===== config.mk =====
export PLATFORM = ihp-sg13g2
export DESIGN_NAME = sys_cmd_host
export DESIGN_NICKNAME = d
export VERILOG_FILES = /design/src/rtl/sys_pkg.sv /design/src/rtl/sys_cmd_host_rsp_timeout_cnt.sv /design/src/rtl/sys_cmd_host.sv
export SDC_FILE = /design/constraint.sdc
export NUM_CORES = 1
export LEC_CHECK = 0
export BUFFER_PORTS_ARGS = -buffer_cell sg13g2_buf_2
export CAP_MARGIN = 20
export CORE_UTILIZATION = 25
export CTS_BUF_LIST = sg13g2_buf_2
export CTS_CLUSTER_SIZE = 8
export DETAILED_ROUTE_END_ITERATION = 12
export RECOVER_POWER = 100
export SLEW_MARGIN = 20
export SYNTH_ARGS = -nofsm -noshare
export SYNTH_HDL_FRONTEND = slang
export SYNTH_HIERARCHICAL = 1
export SYNTH_SLANG_ARGS = --single-unit

===== constraint.sdc =====
create_clock -name CLK -period 5.02 [get_ports CLK]
set_clock_uncertainty 0.15 [all_clocks]
set_input_delay 1.004 -clock CLK [delete_from_list [all_inputs] [get_ports CLK]]
set_output_delay 1.004 -clock CLK [all_outputs]
set_load 0.01 [all_outputs]

===== src/rtl/sys_pkg.sv =====
// Shared definitions for the UART command link: frame opcodes, command
// encodings, controller states and per-command frame/response lengths.
package sys_pkg;

  localparam logic [7:0] FRM_WR  = 8'hAA;
  localparam logic [7:0] FRM_RD  = 8'hBB;
  localparam logic [7:0] FRM_ALU = 8'hCC;
  localparam logic [7:0] FRM_NOP = 8'hDD;

  typedef enum logic [1:0] {
    CMD_WR  = 2'b00,
    CMD_RD  = 2'b01,
    CMD_ALU = 2'b10,
    CMD_NOP = 2'b11
  } cmd_type_e;

  typedef enum logic [1:0] {
    ST_IDLE,
    ST_SEND,
    ST_WAIT_RSP,
    ST_DONE
  } state_e;

  // Number of bytes sent toward UART TX for a command.
  function automatic logic [2:0] tx_len(input cmd_type_e t);
    case (t)
      CMD_WR:  tx_len = 3'd3;
      CMD_RD:  tx_len = 3'd2;
      CMD_ALU: tx_len = 3'd4;
      default: tx_len = 3'd2;
    endcase
  endfunction

  // Number of response bytes expected back over UART RX.
  function automatic logic [1:0] rsp_len(input cmd_type_e t);
    case (t)
      CMD_WR:  rsp_len = 2'd0;
      CMD_RD:  rsp_len = 2'd1;
      default: rsp_len = 2'd2;
    endcase
  endfunction

endpackage


===== src/rtl/sys_cmd_host_rsp_timeout_cnt.sv =====
// Idle-gap counter for the response phase: cleared by the host, counts while
// enabled and raises expired once it has sat at TIMEOUT_CYCLES-1.
module rsp_timeout_cnt #(
  parameter int TIMEOUT_CYCLES = 1024,
  localparam int CNT_W = $clog2(TIMEOUT_CYCLES)
) (
  input  logic CLK,
  input  logic RST,
  input  logic clear,
  input  logic enable,
  output logic expired
);

  logic [CNT_W-1:0] cnt_q, cnt_d;

  assign expired = (cnt_q == CNT_W'(TIMEOUT_CYCLES - 1));

  always_comb begin
    cnt_d = cnt_q;
    if (clear) cnt_d = '0;
    else if (enable && !expired) cnt_d = cnt_q + 1'b1;
  end

  always_ff @(posedge CLK or negedge RST) begin
    if (!RST) cnt_q <= '0;
    else      cnt_q <= cnt_d;
  end

endmodule


===== src/rtl/sys_cmd_host.sv =====
// Host end of the UART command link: serializes one command into byte frames
// toward UART TX and assembles the returned response bytes into one word.
module sys_cmd_host
  import sys_pkg::*;
#(
  parameter int FRAME_WIDTH         = 8,
  parameter int ALU_DATA_WIDTH      = 16,
  parameter int ALU_FUNC_WIDTH      = 4,
  parameter int REG_FILE_ADDR_WIDTH = 4,
  parameter int TIMEOUT_CYCLES      = 1024
) (
  input  logic                           CLK,
  input  logic                           RST,
  input  logic                           CMD_VLD,
  output logic                           CMD_RDY,
  input  logic [1:0]                     CMD_TYPE,
  input  logic [REG_FILE_ADDR_WIDTH-1:0] CMD_ADDR,
  input  logic [FRAME_WIDTH-1:0]         CMD_WDATA,
  input  logic [FRAME_WIDTH-1:0]         CMD_OPB,
  input  logic [ALU_FUNC_WIDTH-1:0]      CMD_FUNC,
  output logic [FRAME_WIDTH-1:0]         TX_P_DATA,
  output logic                           TX_D_VLD,
  input  logic                           TX_BUSY,
  input  logic [FRAME_WIDTH-1:0]         RX_P_DATA,
  input  logic                           RX_P_VLD,
  output logic                           RSP_VLD,
  output logic [ALU_DATA_WIDTH-1:0]      RSP_DATA,
  output logic                           RSP_ERR,
  output logic                           BUSY
);

  state_e                           state_q, state_d;
  cmd_type_e                        type_q, type_d;
  logic [REG_FILE_ADDR_WIDTH-1:0]   addr_q, addr_d;
  logic [FRAME_WIDTH-1:0]           wdata_q, wdata_d;
  logic [FRAME_WIDTH-1:0]           opb_q, opb_d;
  logic [ALU_FUNC_WIDTH-1:0]        func_q, func_d;
  logic [2:0]                       idx_q, idx_d;
  logic [1:0]                       rx_cnt_q, rx_cnt_d;
  logic [ALU_DATA_WIDTH-1:0]        rx_buf_q, rx_buf_d, rx_buf_nx;
  logic [FRAME_WIDTH-1:0]           tx_data_q, tx_data_d;
  logic                             tx_vld_q, tx_vld_d;
  logic                             rsp_vld_q, rsp_vld_d;
  logic [ALU_DATA_WIDTH-1:0]        rsp_data_q, rsp_data_d;
  logic                             rsp_err_q, rsp_err_d;
  logic                             cmd_rdy_q, cmd_rdy_d;
  logic                             busy_q, busy_d;
  logic                             to_expired;

  // Byte i of the frame sequence; addr/func are zero-extended to a frame.
  function automatic logic [FRAME_WIDTH-1:0] frame_byte(
    input cmd_type_e                      t,
    input logic [2:0]                     i,
    input logic [REG_FILE_ADDR_WIDTH-1:0] a,
    input logic [FRAME_WIDTH-1:0]         wd,
    input logic [FRAME_WIDTH-1:0]         ob,
    input logic [ALU_FUNC_WIDTH-1:0]      fn
  );
    logic [FRAME_WIDTH-1:0] r;
    r = '0;
    case (t)
      CMD_WR:  case (i)
                 3'd0:    r = FRAME_WIDTH'(FRM_WR);
                 3'd1:    r = FRAME_WIDTH'(a);
                 default: r = wd;
               endcase
      CMD_RD:  r = (i == 3'd0) ? FRAME_WIDTH'(FRM_RD) : FRAME_WIDTH'(a);
      CMD_ALU: case (i)
                 3'd0:    r = FRAME_WIDTH'(FRM_ALU);
                 3'd1:    r = wd;
                 3'd2:    r = ob;
                 default: r = FRAME_WIDTH'(fn);
               endcase
      default: r = (i == 3'd0) ? FRAME_WIDTH'(FRM_NOP) : FRAME_WIDTH'(fn);
    endcase
    return r;
  endfunction

  // Counter is held clear outside the response phase, so it starts at 0 on entry.
  rsp_timeout_cnt #(.TIMEOUT_CYCLES(TIMEOUT_CYCLES)) u_timeout (
    .CLK     (CLK),
    .RST     (RST),
    .clear   ((state_q != ST_WAIT_RSP) || RX_P_VLD),
    .enable  (state_q == ST_WAIT_RSP),
    .expired (to_expired)
  );

  always_comb begin
    state_d    = state_q;
    type_d     = type_q;
    addr_d     = addr_q;
    wdata_d    = wdata_q;
    opb_d      = opb_q;
    func_d     = func_q;
    idx_d      = idx_q;
    rx_cnt_d   = rx_cnt_q;
    rx_buf_d   = rx_buf_q;
    tx_data_d  = tx_data_q;
    tx_vld_d   = tx_vld_q;
    rsp_vld_d  = 1'b0;
    rsp_data_d = rsp_data_q;
    rsp_err_d  = rsp_err_q;
    cmd_rdy_d  = cmd_rdy_q;
    busy_d     = busy_q;
    rx_buf_nx  = rx_buf_q;
    if (rx_cnt_q == 2'd0) rx_buf_nx[FRAME_WIDTH-1:0] = RX_P_DATA;
    else                  rx_buf_nx[2*FRAME_WIDTH-1:FRAME_WIDTH] = RX_P_DATA;

    case (state_q)
      ST_IDLE: if (CMD_VLD) begin
        type_d    = cmd_type_e'(CMD_TYPE);
        addr_d    = CMD_ADDR;
        wdata_d   = CMD_WDATA;
        opb_d     = CMD_OPB;
        func_d    = CMD_FUNC;
        idx_d     = 3'd0;
        rx_cnt_d  = 2'd0;
        rx_buf_d  = '0;
        tx_data_d = frame_byte(cmd_type_e'(CMD_TYPE), 3'd0, CMD_ADDR, CMD_WDATA, CMD_OPB, CMD_FUNC);
        tx_vld_d  = 1'b1;
        cmd_rdy_d = 1'b0;
        busy_d    = 1'b1;
        state_d   = ST_SEND;
      end
      ST_SEND: if (!TX_BUSY) begin
        if (idx_q == tx_len(type_q) - 3'd1) begin
          tx_vld_d = 1'b0;
          if (type_q == CMD_WR) begin
            // rx_buf was cleared on accept, so a write reports zero data.
            rsp_vld_d  = 1'b1;
            rsp_data_d = rx_buf_q;
            rsp_err_d  = 1'b0;
            state_d    = ST_DONE;
          end else begin
            state_d = ST_WAIT_RSP;
          end
        end else begin
          idx_d     = idx_q + 3'd1;
          tx_data_d = frame_byte(type_q, idx_q + 3'd1, addr_q, wdata_q, opb_q, func_q);
        end
      end
      ST_WAIT_RSP: begin
        // An arriving byte takes priority over an expiry in the same cycle.
        if (RX_P_VLD) begin
          rx_buf_d = rx_buf_nx;
          rx_cnt_d = rx_cnt_q + 2'd1;
          if (rx_cnt_q + 2'd1 == rsp_len(type_q)) begin
            rsp_vld_d  = 1'b1;
            rsp_data_d = rx_buf_nx;
            rsp_err_d  = 1'b0;
            state_d    = ST_DONE;
          end
        end else if (to_expired) begin
          rsp_vld_d  = 1'b1;
          rsp_data_d = rx_buf_q;
          rsp_err_d  = 1'b1;
          state_d    = ST_DONE;
        end
      end
      default: begin
        cmd_rdy_d = 1'b1;
        busy_d    = 1'b0;
        state_d   = ST_IDLE;
      end
    endcase
  end

  always_ff @(posedge CLK or negedge RST) begin
    if (!RST) begin
      state_q    <= ST_IDLE;
      type_q     <= CMD_WR;
      addr_q     <= '0;
      wdata_q    <= '0;
      opb_q      <= '0;
      func_q     <= '0;
      idx_q      <= '0;
      rx_cnt_q   <= '0;
      rx_buf_q   <= '0;
      tx_data_q  <= '0;
      tx_vld_q   <= 1'b0;
      rsp_vld_q  <= 1'b0;
      rsp_data_q <= '0;
      rsp_err_q  <= 1'b0;
      cmd_rdy_q  <= 1'b1;
      busy_q     <= 1'b0;
    end else begin
      state_q    <= state_d;
      type_q     <= type_d;
      addr_q     <= addr_d;
      wdata_q    <= wdata_d;
      opb_q      <= opb_d;
      func_q     <= func_d;
      idx_q      <= idx_d;
      rx_cnt_q   <= rx_cnt_d;
      rx_buf_q   <= rx_buf_d;
      tx_data_q  <= tx_data_d;
      tx_vld_q   <= tx_vld_d;
      rsp_vld_q  <= rsp_vld_d;
      rsp_data_q <= rsp_data_d;
      rsp_err_q  <= rsp_err_d;
      cmd_rdy_q  <= cmd_rdy_d;
      busy_q     <= busy_d;
    end
  end

  assign CMD_RDY   = cmd_rdy_q;
  assign TX_P_DATA = tx_data_q;
  assign TX_D_VLD  = tx_vld_q;
  assign RSP_VLD   = rsp_vld_q;
  assign RSP_DATA  = rsp_data_q;
  assign RSP_ERR   = rsp_err_q;
  assign BUSY      = busy_q;

endmodule


==> run summary <==
==================================================================================================
Run status                                                                            finished with violations
Violations in the final reports                                                       fanout limit
Share of the synthesized area in the top cell type                                           54.7%
Transition time at the pin with the least slew margin                                       354 ps
Leading cell types by total area after synthesis                                      sg13g2_dfrbpq_1 55%, sg13g2_mux2_1 13%, sg13g2_a21o_1 4.0%
Routability congestion estimate from global placement                                        0.541
I/O Buffers                                                                                     67
Final setup TNS                                                                               0 ps
Hold WS                                                                                     160 ps
Worst rel slew slack                                                                         85.9%
Slew Limit Fails                                                                                 0
CTS sink cnt                                                                                    88
Critical Path End Type                                                                   async pin
List of most frequent post-synthesis cells                                            88 x sg13g2_dfrbpq_1, 57 x sg13g2_mux2_1, 31 x sg13g2_and2_1
Remaining number of nets flagged by the antenna check after routing                              0
Area growth from synthesis to layout                                                         9.13%
Area of the mapped netlist                                                             0.00789 mm²
Dominant cell by count in the synthesized netlist                                     sg13g2_dfrbpq_1
Critical path required time                                                                5020 ps
Register area                                                                          0.00431 mm²
Critical Setup Path Class                                                                 in2async
Post-synthesis cell type with the largest combined area                               sg13g2_dfrbpq_1
Wire length the detailed router placed on Metal2                                           7.78 mm
First-pass iteration count of the detailed router                                                4
Final core utilization                                                                       27.9%
Nets in the synthesized netlist                                                                440
Launching element type of the critical path                                           primary input
Metal3 wire length                                                                         7.02 mm
Count of buffering cells on the critical path with inverters included                            6
Number of distinct library cell variants in the gate-level netlist after synthesis              31
Overall die height                                                                          213 µm
Peak clock frequency supported by timing                                                   458 MHz
Count of state elements after synthesis                                                         88
HPWL Detailed                                                                              12.1 mm
Number of buffers inserted to repair setup after CTS                                             0
Slowest cell on the critical path                                                     sg13g2_buf_1
Standby leakage power                                                                      1420 nW
Arrival time of the worst setup path                                                       2180 ps
Number of tap cells inserted                                                                     0
Number of DRC markers in iteration 0                                                           162
Mean routed wirelength per cell                                                            29.9 µm
Global-route wire length before repair                                                     23.5 mm
CTS Buffer Depth                                                                                 2
Number of endpoints failing setup at the final stage                                             0
TritonCTS clock tree                                                                          done
Antenna cells                                                                                    0
Peak supply drop                                                                           7.04 mV
Largest stage delay on the critical path                                                    250 ps
GRT Residual Overflow                                                                            0
IO Pins                                                                                         68
Share of layout cells above drive strength 1                                                 10.9%
Clock transition time at the flip-flop clock pins of the worst setup and hold paths          70 ps
Area of the core                                                                        0.0308 mm²
Part of the cycle the worst path needs                                                       43.5%
Final Hold Fails                                                                                 0
Floorplan row count                                                                             46
Number of buffers inserted for hold repair after clock tree synthesis                            0
Starting density of the core                                                                 25.6%
Layout Nets                                                                                    538
Minimum period implied by the final worst setup slack                                      2180 ps
Top flip-flop cell by instance count after synthesis                                  sg13g2_dfrbpq_1
Power density relative to cell area                                                     271 mW/mm²
Total number of vias                                                                         3,200
Clock Root Buffer                                                                     sg13g2_buf_2
Fraction of the yosys area taken by sequential cells                                         54.7%
Metal4 Routed Length                                                                        281 µm
Largest delay contributor family on the critical path                                 buffers and inverters
Width of the die                                                                            213 µm
Largest net degree at the start of global routing                                               17
Floorplan die area                                                                      0.0452 mm²
Post-cts gate resize count                                                                       0
Critical path cell sequence                                                           buf_1 > buf_1 > buf_1 > buf_1 > buf_1 > buf_1
Clock insertion delay at the later pin of the skew report                                   340 ps
Total CTS buffers                                                                               17
CP max FO                                                                                        8
Vias in the first global route                                                               3,479
Yosys warning total                                                                              4
Cell type with the highest occurrence count on the critical path                      sg13g2_buf_1
Post-synthesis average cell area                                                          19.7 µm²
Gr usage total                                                                               4.57%
Fillers                                                                                      2,076
Avg Vias per Cell                                                                             6.34
Class of the most critical hold timing path                                                reg2reg
Total instance count after detailed placement                                                  480
Sum of routed wire length over all layers                                                  15.1 mm
Number of antenna violations at the first check in global routing                                0
Area occupied by multi-input gates                                                     0.00321 mm²
Total placed instance area                                                             0.00847 mm²
Pins over their fanout limit                                                                     1
Setup repair after global routing missed its margin                                             no
Mapped Cells                                                                                   401
Filler-free cell count of the finished design                                                  505
Final Instance Area                                                                    0.00861 mm²
Max-capacitance violation count                                                                  0
Detailed-route DRC error count                                                                   0
H-tree Lvls                                                                                      4
==================================================================================================
-- worst register-to-register path: cells and delay by family (launching register included) --
family / cells / stage delay, ps
flip-flops: 1 / 250
AO/OA/AOI/OAI: 1 / 240
AND/OR/NAND/NOR: 4 / 670
multiplexers: 2 / 300
buffers and inverters: 2 / 270
-- per-layer routing --
metal | share of wire [%] | track usage (%) | up-vias
Metal3 | 47 | 7.79 | 51
Metal5 | 0 | 0 | -
Metal4 | 1.9 | 0 | 0
Metal2 | 52 | 10.8 | 1448
Metal1 | - | - | 1701
-- report_power, final --
| group | switching, mW | internal (mW) | total [mW] |
|---|---|---|---|
| sequential | 0.108 | 1.30 | 1.41 |
| combinational | 0.354 | 0.344 | 0.699 |
| clock | 0.150 | 0.0709 | 0.222 |
| total | 0.613 | 1.72 | 2.33 |
-- stage by stage --
step           setup WS, ps  total power, mW
2_1_floorplan          2920             1.95
6_report               2840             2.33
4_1_cts                2910             2.36
3_3_place_gp           2620             2.13
5_1_grt                2780             2.46
3_5_place_dp           2560             2.15
-- cell usage in the layout (no fill, tap or decap) --
cell type        Yosys  final
sg13g2_a221oi_1     11     11
sg13g2_nand4_1       5      5
sg13g2_or4_1         1      1
sg13g2_a21oi_1      18     18
sg13g2_buf_1        14     66
sg13g2_and3_1        6      6
sg13g2_nand3b_1      2      2
sg13g2_xnor2_1       2      2
sg13g2_buf_2         2     52
sg13g2_and4_2        1      1
sg13g2_nor3_1       10     10
sg13g2_o21ai_1      20     20
sg13g2_nor2_1       11     11
sg13g2_mux2_1       57     57
sg13g2_dfrbpq_1     88     88
sg13g2_nor2b_1       7      7
sg13g2_nand2b_2      1      1
sg13g2_nand3_1      22     22
sg13g2_or2_1         3      3
sg13g2_and4_1        4      4
sg13g2_inv_1        17     25
sg13g2_a22oi_1      10     10
sg13g2_nand2b_1      5      5
sg13g2_a21o_1       25     25
sg13g2_and2_1       31     31
sg13g2_nor4_1        1      1
sg13g2_nand2_1      20     20
sg13g2_nor2_2        1      1
-- path summary, 6_finish.rpt --
kind                                           startpoint                        to  slack [ps]  cells after the start
max                                                   RST   rx_buf_q[9]$_DFFE_PN0P_        2840                      6
min                              TX_P_DATA[0]$_DFFE_PN0P_  TX_P_DATA[0]$_DFFE_PN0P_         160                      2
max reg2reg                u_timeout/cnt_q[9]$_DFFE_PN0P_   RSP_DATA[8]$_DFFE_PN0P_        3000                      9
min reg2reg                      TX_P_DATA[0]$_DFFE_PN0P_  TX_P_DATA[0]$_DFFE_PN0P_         160                      2
max in group CLK                                 RX_P_VLD   RSP_DATA[8]$_DFFE_PN0P_        2910                      7
min in group asynchronous                             RST     addr_q[3]$_DFFE_PN0P_         820                      1
-- final cells by class --
type	count	area share, %
inverter	17	1.08
multi-input combinational	274	37.3
sequential	88	50.1
clock buffer	17	1.79
timing repair buffer	101	9.26
clock inverter	8	0.506
-- sequential cells by signal, indices dropped and copies added (netlist names) --
name             cells
rx_cnt_q             2
idx_q                3
RSP_DATA            16
TX_D_VLD             1
RSP_VLD              1
addr_q               4
TX_P_DATA            8
RSP_ERR              1
BUSY                 1
state_q              2
func_q               4
opb_q                8
CMD_RDY              1
type_q               2
u_timeout/cnt_q     10
wdata_q              8
rx_buf_q            16
-- cells by family after synthesis --
family,Yosys count,share of synthesized area [%]
and+or+nand+nor,131,15.4
DFF,88,54.7
AOI/OAI and AO/OA,84,11.8
muxes,57,13.1
buffers and inverters,39,4.65
xor gates and xnor gates,2,0.368
No activity file was read; power rests on OpenSTA's default activity.
